==> src/rtl/phase_seq.sv <==
// Multi-cycle IF/ID/EX/MEM/WB phase sequencer for the 16-bit SIMPLE core.
// Moore enables per phase, IN/OUT handshake with timeout, HLT and retire count.
module phase_seq #(
    parameter int IO_TIMEOUT = 255,
    parameter int CNT_W      = 16
) (
    input  logic             clk,
    input  logic             rst_n,
    input  logic             start,
    input  logic [15:0]      inst,
    input  logic             io_ack,
    output logic             pc_we,
    output logic             ir_we,
    output logic             dec_en,
    output logic             alu_en,
    output logic             mem_en,
    output logic             io_req,
    output logic             wb_en,
    output logic             halted,
    output logic             io_err,
    output logic [2:0]       phase,
    output logic [CNT_W-1:0] icount
);

    typedef enum logic [2:0] {
        S_IDLE = 3'd0,
        S_IF   = 3'd1,
        S_ID   = 3'd2,
        S_EX   = 3'd3,
        S_MEM  = 3'd4,
        S_WB   = 3'd5,
        S_HALT = 3'd6
    } state_e;

    localparam logic [15:0] WAIT_LAST = 16'(IO_TIMEOUT - 1);

    state_e             state_q, state_d;
    logic               io_err_q, io_err_d;
    logic [CNT_W-1:0]   icount_q, icount_d;
    logic [15:0]        wait_q, wait_d;

    logic is_ls, is_io, is_hlt;

    assign is_ls  = ~inst[15];
    assign is_io  = (inst[15:14] == 2'b11) && ((inst[7:4] == 4'hC) || (inst[7:4] == 4'hD));
    assign is_hlt = (inst[15:14] == 2'b11) && (inst[7:4] == 4'hF);

    // NOTE: state registers use non-blocking assignments so every flop samples
    // pre-edge values; blocking here would create order-dependent races.
    always_ff @(posedge clk or negedge rst_n) begin
        if (!rst_n) begin
            state_q  <= S_IDLE;
            io_err_q <= 1'b0;
            icount_q <= '0;
            wait_q   <= '0;
        end else begin
            state_q  <= state_d;
            io_err_q <= io_err_d;
            icount_q <= icount_d;
            wait_q   <= wait_d;
        end
    end

    // NOTE: every variable gets a default before the case, so no path leaves
    // one unassigned and no latch is inferred.
    always_comb begin
        state_d  = state_q;
        io_err_d = io_err_q;
        icount_d = icount_q;
        wait_d   = wait_q;
        case (state_q)
            S_IDLE: begin
                if (start) begin
                    state_d  = S_IF;
                    io_err_d = 1'b0;
                end
            end
            S_IF: state_d = S_ID;
            S_ID: state_d = S_EX;
            S_EX: begin
                if (is_hlt) begin
                    state_d  = S_HALT;
                    icount_d = icount_q + 1'b1;
                end else begin
                    state_d = S_MEM;
                    wait_d  = '0;
                end
            end
            S_MEM: begin
                // An ack on the timeout edge wins: it is tested first.
                if (!is_io || io_ack) begin
                    state_d = S_WB;
                end else if (wait_q == WAIT_LAST) begin
                    state_d  = S_WB;
                    io_err_d = 1'b1;
                end else begin
                    wait_d = wait_q + 16'd1;
                end
            end
            S_WB: begin
                state_d  = S_IF;
                icount_d = icount_q + 1'b1;
            end
            S_HALT: begin
                if (start) begin
                    state_d  = S_IF;
                    io_err_d = 1'b0;
                end
            end
            default: state_d = S_IDLE;
        endcase
    end

    assign pc_we  = (state_q == S_IF);
    assign ir_we  = (state_q == S_IF);
    assign dec_en = (state_q == S_ID);
    assign alu_en = (state_q == S_EX);
    assign mem_en = (state_q == S_MEM) && is_ls;
    assign io_req = (state_q == S_MEM) && is_io;
    assign wb_en  = (state_q == S_WB);
    assign halted = (state_q == S_HALT);
    assign io_err = io_err_q;
    assign phase  = state_q;
    assign icount = icount_q;

endmodule

==> config.mk <==
export PLATFORM = ihp-sg13g2
export DESIGN_NAME = phase_seq
export DESIGN_NICKNAME = d
export VERILOG_FILES = /design/src/rtl/phase_seq.sv
export SDC_FILE = /design/constraint.sdc
export NUM_CORES = 1
export LEC_CHECK = 0
export BUFFER_PORTS_ARGS = -buffer_cell sg13g2_buf_1
export CELL_PAD_IN_SITES_DETAIL_PLACEMENT = 0
export CELL_PAD_IN_SITES_GLOBAL_PLACEMENT = 1
export CORE_MARGIN = 20
export CORE_UTILIZATION = 35
export DETAILED_ROUTE_END_ITERATION = 16
export GPL_ROUTABILITY_DRIVEN = 0
export MAX_ROUTING_LAYER = Metal4
export PLACE_DENSITY_LB_ADDON = 0.1
export RECOVER_POWER = 100
export SLEW_MARGIN = 0
export SYNTH_ARGS = -nofsm -noshare
export SYNTH_HDL_FRONTEND = slang
export SYNTH_SLANG_ARGS = --single-unit
==> constraint.sdc <==
create_clock -name clk -period 1.85 [get_ports clk]
set_input_delay 0.0925 -clock clk [delete_from_list [all_inputs] [get_ports clk]]
set_output_delay 0.0925 -clock clk [all_outputs]
set_load 0.05 [all_outputs]
==> results of run 1 <==
==> per-layer routing <==
metal | up-vias | track usage
Metal5 | - | -
Metal4 | 0 | 0
Metal3 | 10 | 0.0830
Metal2 | 777 | 0.118
Metal1 | 930 | -
==> metrics by stage <==
| step | cells | power, mW | hold WS, ns |
|---|---|---|---|
| floorplan | 221 | 1.74 | 0.190 |
| global placement | 270 | 1.93 | 0.268 |
| detailed placement | 270 | 1.92 | 0.271 |
| CTS | 283 | 2.30 | 0.153 |
| global route | 283 | 2.39 | 0.163 |
| finish | 283 | 2.27 | 0.162 |
==> layout make-up <==
type	instances	area [um2]
Fill cell	635	5870
Sequential cell	36	1760
Multi-Input combinational cell	165	1650
Timing Repair Buffer	55	399
Clock buffer	9	131
Inverter	14	76.2
Clock inverter	4	21.8
==> registers in the layout, summed over array words and instances, names as in the netlist <==
signal,flops
io_err,1
phase,3
icount,16
wait_q,16
==> power by group through the flow <==
stage | Sequential, mW | Clock, mW | Combinational, mW
after floorplan | 1.39 | 0 | 0.342
after global placement | 1.25 | 0 | 0.676
after detailed placement | 1.26 | 0 | 0.669
after CTS | 1.24 | 0.388 | 0.671
after global routing | 1.25 | 0.416 | 0.719
final | 1.24 | 0.369 | 0.657
==> cell families (layout without fill, tap and decap cells) <==
logic type / after synthesis / in the layout / synth area share
and+or+nand+nor: 104 / 104 / 0.277
AOI/OAI and AO/OA: 43 / 43 / 0.117
DFF: 36 / 36 / 0.493
buffers and inverters: 20 / 82 / 0.0380
xor gates and xnor gates: 16 / 16 / 0.0649
muxes: 2 / 2 / 0.0101
==> synthesized netlist by cell type <==
master	n
nand2_1	17
buf_1	3
nand3b_1	3
o21ai_1	24
mux2_1	2
nand3_1	17
and2_1	7
a21oi_1	11
dfrbpq_1	36
and3_1	1
nor4_2	1
nor2b_1	1
nor2_1	14
nor4_1	6
nand2b_1	7
nand4_1	8
xor2_1	8
or4_1	5
or3_1	1
or2_1	2
nor3_2	3
nor3_1	11
buf_2	1
a21o_1	8
xnor2_1	8
buf_4	2
inv_1	14
==> path summary, 6_finish.rpt <==
kind / end / depth (start not counted)
setup / recovery: wait_q[14] / 5
hold / removal: io_err / 4
setup reg to reg: wait_q[14] / 5
hold reg to reg: icount[15] / 1
min in group asynchronous: wait_q[4] / 1
max in group asynchronous: icount[14] / 3
==> tightest hold or removal path, cell delays in order <==
cell and delay, ns:
buf_1 0.09, nand2_1 0.05, o21ai_1 0.06, o21ai_1 0.04
==> qor.yml, run 1 <==
worst_setup_path:
  cp-end-kind: "register"
  path_class: "register to register"
  worstSetupStartpointType: "register"
  cp_slowest_cell: "nor3_1"
  worstPathRequired_ns: 1.97
  r2r_start: "wait_q[0]"
  crit_path_max_incr_delay_ns: 0.36
  cp_max_fo: 7
  crit_chain: "nand4_1 -> nor3_1 -> nand4_1 -> mux2_1 -> a21o_1"
  crit_buf_inv: 0
  cp_common_cell: "nand4_1"
  cp_top_family: "simple AND/OR/NAND/NOR gates"
  regToRegSetupSlack_ns: 0.30
  startpoint: "wait_q[0]"
  crit_arrival_ns: 1.66
pwr:
  power.share.clock: 0.163
  p_leak_nw: 378
  p_per_area_nw_per_um2: 561
  p_sw_mw: 0.730
  seqPwrFrac: 0.547
  power.share.switching: 0.322
  combPwrFrac: 0.290
  peakVddDrop_mv: 4.06
  p_int_mw: 1.54
timing:
  layout_min_cycle_time_ns: 1.55
  fin_crit_sh: 0.836
  skew_ns: 0.00507
  maxSlewHeadroom: 0.805
  rsz0062_at_grt: "no"
  finalSetupViolations: 0
  final_hold_viol_count: 0
  drv_fanout: 0
  worst_pin_slew_ns: 0.489
  fin_ws_ns: 0.304
  fin_tns_setup_ns: 0
  slew_violations: 0
  fmax_mhz: 647
drt:
  drc: 0
  first_pass_iters: 4
  wl_metal4_um: 44
  antenna_left: 0
  totalWireLength_mm: 6.72
  dr.max_layer_used: "Metal4"
  wirelength_metal2_mm: 3.50
  wl_per_cell_um: 23.7
  wl_metal3_mm: 3.18
  drtIter0Drc: 72
  vias_per_cell: 6.07
  vias: 1717
cts:
  cts.htree.levels: 3
  clk_pin_slew_ns: 0.04
  cts_sinks: 36
  ctsResizeCount: 0
  cts_hold_buf: 0
  insertion_delay_ns: 0.23
  numCtsBuffers: 9
  clock_path_buffers: 2
  root_buffer: "buf_4"
  cts_tree: "done"
  cts_setup_buffers: 0
finish:
  num_antenna_cells: 0
  postLayoutCellArea_um2: 4040
  final_core_util: 0.408
  layout.nets: 301
  final_common_cell: "buf_1"
  final_cell_mix: "buf_1, dfrbpq_1, o21ai_1"
  area_growth_pct: 12.8
  drive_above_1_share: 0.0318
floorplan:
  start_util: 0.361
  ios: 48
  placementRows: 26
  core_um2: 9910
  die-area_um2: 19900
  die_w_um: 141
  die_y_um: 141
  taps: 0
logic_synthesis:
  netlist_area_um2: 3580
  yosys.area.top_type_share: 0.493
  synth_nets: 241
  ys_types: 27
  synth_seq_area_share: 0.493
  yosys.area.top_type: "dfrbpq_1"
  synthCells: 221
  syn_area_per_cell_um2: 16.2
  synth-warning-count: 1
  ys_ff_latch: 36
  synth_area_leaders: "dfrbpq_1, o21ai_1, nand3_1, nand2_1, xnor2_1"
place:
  dp_slack_ns: 0.380
  dp_hpwl_mm: 5.11
  portBuffers: 37
  place_area_um2: 3920
grt:
  antenna_found_initial: 0
  grt_usage: 0.0686
  overflow: 0
  grt_pass1_vias: 1751
  grt_max_degree: 9
  grt_first_pass_wirelength_mm: 10.7
run:
  timing.max_cap.violations: 0
hold_path:
  min_from: "start"
  hp-class: "primary input to register"
outcome:
  status: "completed"
(Power assumes the default switching activity.)
==> run 2, diff against run 1 <==
- clock period: 1.85 -> 1.6 ns (I/O delays scaled with it)
==> run 2 against run 1 <==
Compared with the run above: final area increased by 1.6%; first-iteration DRC count increased by 11%; clock skew about the same; critical path type is now register to output pin; highest routed layer unchanged.
==> qor.yml, run 2 (synthesis gave the netlist of run 1 again) <==
worst_setup_path:
  path_class: "register to output pin"  # was register to register
  crit_arrival_ns: 1.33  # was 1.66 ns
  crit_chain: "nand3b_1 -> buf_1 -> inv_1 -> buf_1 -> buf_1"  # was nand4_1 -> nor3_1 -> nand4_1 -> mux2_1 -> a21o_1
  worstSetupStartpointType: "register"  # unchanged
  cp_common_cell: "buf_1"  # was nand4_1
  cp_top_family: "buffers and inverters"  # was simple AND/OR/NAND/NOR gates
  crit_buf_inv: 4  # was 0
  cp_slowest_cell: "dfrbpq_1"  # was nor3_1
  crit_path_max_incr_delay_ns: 0.25  # was 0.36 ns
  cp_max_fo: 7  # unchanged
  worstPathRequired_ns: 1.52  # was 1.97 ns
  cp-end-kind: "output pin"  # was register
pwr:
  p_per_area_nw_per_um2: 640  # was 561 nW/um2
  peakVddDrop_mv: 6.61  # was 4.06 mV
  p_leak_nw: 374  # was 378 nW
timing:
  skew_ns: 0.00457  # was 0.00507 ns
  fin_tns_setup_ns: 0  # unchanged
  worst_pin_slew_ns: 0.511  # was 0.489 ns
  maxSlewHeadroom: 0.796  # was 0.805
  fin_crit_sh: 0.879
  rsz0062_at_grt: "no"  # unchanged
  finalSetupViolations: 0  # unchanged
  layout_min_cycle_time_ns: 1.41
  slew_violations: 0  # unchanged
  drv_fanout: 0  # unchanged
  final_hold_viol_count: 0  # unchanged
  fmax_mhz: 711
finish:
  drive_above_1_share: 0.0344  # was 0.0318
  area_growth_pct: 14.6  # was 12.8%
  final_core_util: 0.414  # was 0.408
  finalNonFillerCells: 291  # was 283
  final_common_cell: "buf_1"  # unchanged
  postLayoutCellArea_um2: 4100  # was 4040 um2
  final_cell_mix: "buf_1, dfrbpq_1, o21ai_1"  # unchanged
  num_antenna_cells: 0  # unchanged
  layout.nets: 309  # was 301
outcome:
  status: "completed"  # unchanged
floorplan:
  die_w_um: 141  # unchanged
  taps: 0  # unchanged
  die-area_um2: 19900  # unchanged
  start_util: 0.361  # unchanged
  core_um2: 9910  # unchanged
  placementRows: 26  # unchanged
  ios: 48  # unchanged
  die_y_um: 141  # unchanged
drt:
  vias_per_cell: 5.93  # was 6.07
  drtIter0Drc: 80  # was 72
  totalWireLength_mm: 6.88  # was 6.72 mm
  antenna_left: 0  # unchanged
  vias: 1725  # was 1717
  drc: 0  # unchanged
  wl_per_cell_um: 23.6  # was 23.7 um
  first_pass_iters: 4  # unchanged
cts:
  cts_hold_buf: 0  # unchanged
  cts_setup_buffers: 0  # unchanged
  cts.htree.levels: 3  # unchanged
  insertion_delay_ns: 0.23  # about the same
  cts_sinks: 36  # unchanged
  clk_pin_slew_ns: 0.04  # about the same
  ctsResizeCount: 0  # unchanged
  clock_path_buffers: 2  # unchanged
  cts_tree: "done"  # unchanged
  numCtsBuffers: 9  # unchanged
  root_buffer: "buf_4"  # unchanged
grt:
  overflow: 0  # unchanged
  grt_first_pass_wirelength_mm: 11.0  # was 10.7 mm
  grt_usage: 0.0700  # was 0.0686
  grt_pass1_vias: 1826  # was 1751
  grt_max_degree: 9  # unchanged
  antenna_found_initial: 0  # unchanged
place:
  place_area_um2: 3980  # was 3920 um2
  dp_hpwl_mm: 5.24  # was 5.11 mm
  dp.cells: 278  # was 270
  portBuffers: 37  # unchanged
hold_path:
  hp-class: "primary input to register"  # unchanged
run:
  timing.max_cap.violations: 0  # unchanged
run 2: layout make-up:
type	instances	area (um2)
flip-flops and latches	36	1760
inverters	14	76.2
fillers	639	5800
clock inverters	4	21.8
multi-input cells	165	1650
repair buffers	63	457
clock buffers	9	131
run 2: path summary, 6_finish.rpt:
check	slack, ns	cells after the start	from	to
hold reg to reg	0.27	1	icount[15]	icount[15]
max in group asynchronous	1.11	2	rst_n	phase[0]
setup / recovery	0.19	5	phase[0]	alu_en
setup reg to reg	0.23	6	wait_q[8]	phase[1]
min in group asynchronous	0.18	1	rst_n	icount[11]
hold / removal	0.15	4	start	io_err
run 2: metrics by stage:
stage	hold slack, ns	worst slack, ns	total power [mW]
detailed placement	0.270	0.227	2.23
finish	0.149	0.194	2.63
floorplan	0.177	0.166	2.01
CTS	0.145	0.145	2.66
global placement	0.268	0.200	2.23
global route	0.138	0.0201	2.76
run 2: worst register-to-register path, delay by kind of cell (launching register included):
| kind | cells | stage delay (ns) |
|---|---|---|
| AOI/OAI and AO/OA | 3 | 0.44 |
| and+or+nand+nor | 2 | 0.43 |
| DFF | 1 | 0.21 |
| buffers and inverters | 1 | 0.17 |
run 2: power breakdown:
| part | internal, mW | switching [mW] |
|---|---|---|
| Combinational | 0.210 | 0.561 |
| Clock | 0.213 | 0.213 |
| Sequential | 1.35 | 0.0730 |
| Total | 1.78 | 0.847 |
run 2: layer usage:
layer	track usage	vias up	wire length, um
Metal1	-	950	-
Metal2	0.125	755	3580
Metal3	0.0802	20	3180
Metal4	0.00167	0	117
Metal5	-	-	0
==> run 3, diff against run 2 <==
- CAP_MARGIN: default -> 0
- CORE_UTILIZATION: 35 -> 43
==> run 3 against run 2 <==
Compared with the run above: clock power shrank 0.9%; critical endpoint unchanged; critical path depth unchanged; via count decreased by 1.3%; global-route usage grew 0.72 points; first-iteration DRC count is 46% lower; final cell count down 1.0%; clock skew fell by 0.0021 ns.
==> qor.yml, run 3 (synthesis gave the netlist of run 1 again) <==
outcome:
  status: "completed"  # unchanged
worst_setup_path:
  crit_path_max_incr_delay_ns: 0.26  # was 0.25 ns
  cp_top_family: "buffers and inverters"  # unchanged
  cp_slowest_cell: "dfrbpq_1"  # unchanged
  path_class: "register to output pin"  # unchanged
  crit_buf_inv: 4  # unchanged
  cp_max_fo: 8  # was 7
  crit_arrival_ns: 1.34  # was 1.33 ns
  cp_common_cell: "buf_1"  # unchanged
  crit_chain: "nand3b_1 -> buf_1 -> inv_1 -> buf_1 -> buf_1"  # unchanged
  worstPathRequired_ns: 1.52  # about the same
  worstSetupStartpointType: "register"  # unchanged
  cp-end-kind: "output pin"  # unchanged
grt:
  grt_first_pass_wirelength_mm: 10.8  # was 11.0 mm
  grt_usage: 0.0772  # was 0.0700
  overflow: 0  # unchanged
  antenna_found_initial: 0  # unchanged
  grt_pass1_vias: 1749  # was 1826
  grt_max_degree: 9  # unchanged
drt:
  wl_per_cell_um: 23.3  # was 23.6 um
  vias_per_cell: 5.91  # was 5.93
  wl_metal3_mm: 2.91  # was 3.18 mm
  first_pass_iters: 4  # unchanged
  wirelength_metal2_mm: 3.69  # was 3.58 mm
  drtIter0Drc: 43  # was 80
  totalWireLength_mm: 6.70  # was 6.88 mm
  vias: 1703  # was 1725
  wl_metal4_um: 99  # was 117 um
  drc: 0  # unchanged
  antenna_left: 0  # unchanged
cts:
  ctsResizeCount: 0  # unchanged
  insertion_delay_ns: 0.22  # was 0.23 ns
  cts_sinks: 36  # unchanged
  cts_setup_buffers: 0  # unchanged
  root_buffer: "buf_4"  # unchanged
  cts_hold_buf: 0  # unchanged
  clock_path_buffers: 2  # unchanged
  clk_pin_slew_ns: 0.04  # about the same
  cts_tree: "done"  # unchanged
  cts.htree.levels: 3  # unchanged
  numCtsBuffers: 9  # unchanged
timing:
  fmax_mhz: 705  # was 711 MHz
  maxSlewHeadroom: 0.860  # was 0.796
  drv_fanout: 0  # unchanged
  layout_min_cycle_time_ns: 1.42  # was 1.41 ns
  final_hold_viol_count: 0  # unchanged
  rsz0062_at_grt: "no"  # unchanged
  timing.hold.ws_ns: 0.149  # about the same
  skew_ns: 0.00246  # was 0.00457 ns
  finalSetupViolations: 0  # unchanged
  fin_tns_setup_ns: 0  # unchanged
  worst_pin_slew_ns: 0.352  # was 0.511 ns
  fin_ws_ns: 0.181  # was 0.194 ns
  slew_violations: 0  # unchanged
  fin_crit_sh: 0.887  # was 0.879
finish:
  area_growth_pct: 14.1  # was 14.6%
  num_antenna_cells: 0  # unchanged
  final_cell_mix: "buf_1, dfrbpq_1, o21ai_1"  # unchanged
  final_common_cell: "buf_1"  # unchanged
  final_core_util: 0.518  # was 0.414
  layout.nets: 306  # was 309
  finalNonFillerCells: 288  # was 291
  drive_above_1_share: 0.0382  # was 0.0344
floorplan:
  start_util: 0.454  # was 0.361
  die_w_um: 131  # was 141 um
  ios: 48  # unchanged
  taps: 0  # unchanged
  placementRows: 23  # was 26
  die_y_um: 131  # was 141 um
  die-area_um2: 17200  # was 19900 um2
  core_um2: 7890  # was 9910 um2
pwr:
  p_per_area_nw_per_um2: 643  # was 640 nW/um2
  p_leak_nw: 249  # was 374 nW
  peakVddDrop_mv: 5.94  # was 6.61 mV
hold_path:
  hp-class: "primary input to register"  # unchanged
place:
  dp.cells: 275  # was 278
  portBuffers: 37  # unchanged
  dp_slack_ns: 0.226  # was 0.227 ns
  dp_hpwl_mm: 5.27  # was 5.24 mm
run:
  timing.max_cap.violations: 0  # unchanged
[run 3: cell count changes in the layout (fill, tap and decap cells not counted)]
cell,before,now
buf_1,63,59
buf_2,0,1
[run 3: through the flow]
step | total power [mW] | cell area, um2
4_1_cts | 2.66 | 4120
6_report | 2.63 | 4080
2_1_floorplan | 2.01 | 3580
3_3_place_gp | 2.23 | 3960
5_1_grt | 2.76 | 4080
3_5_place_dp | 2.23 | 3960
[run 3: final timing paths]
kind	startpoint	cells after the start	slack (ns)	endpoint
min in group asynchronous	rst_n	1	0.19	icount[6]
max in group asynchronous	rst_n	3	0.93	wait_q[0]
min	inst[4]	5	0.15	phase[1]
max	phase[0]	5	0.18	alu_en
min reg2reg	icount[15]	1	0.28	icount[15]
max reg2reg	phase[0]	6	0.21	icount[7]
[run 3: worst reg2reg max path: cells and delay by family (launching register included)]
family          cells  stage delay, ns
simple gates        3            0.51
flops               1            0.26
compound gates      1            0.18
buf+inv             1            0.18
xor+xnor            1            0.14
[run 3: cell type report]
type	instances	area (um2)
flip-flops and latches	36	1760
repair buffers	60	437
clock buffers	9	131
multi-input cells	165	1650
fillers	477	3800
inverters	14	76.2
clock inverters	4	21.8
[run 3: metal layers]
metal | GRT usage | vias up | part of all wire
Metal3 | 0.0872 | 14 | 0.43
Metal2 | 0.140 | 754 | 0.55
Metal5 | - | - | 0
Metal1 | - | 935 | -
Metal4 | 0.000542 | 0 | 0.015
[run 3: where the power goes]
part           switching (mW)  total, mW  internal [mW]
clock network           0.208      0.422          0.213
logic                   0.554      0.768          0.214
registers              0.0810       1.44           1.35
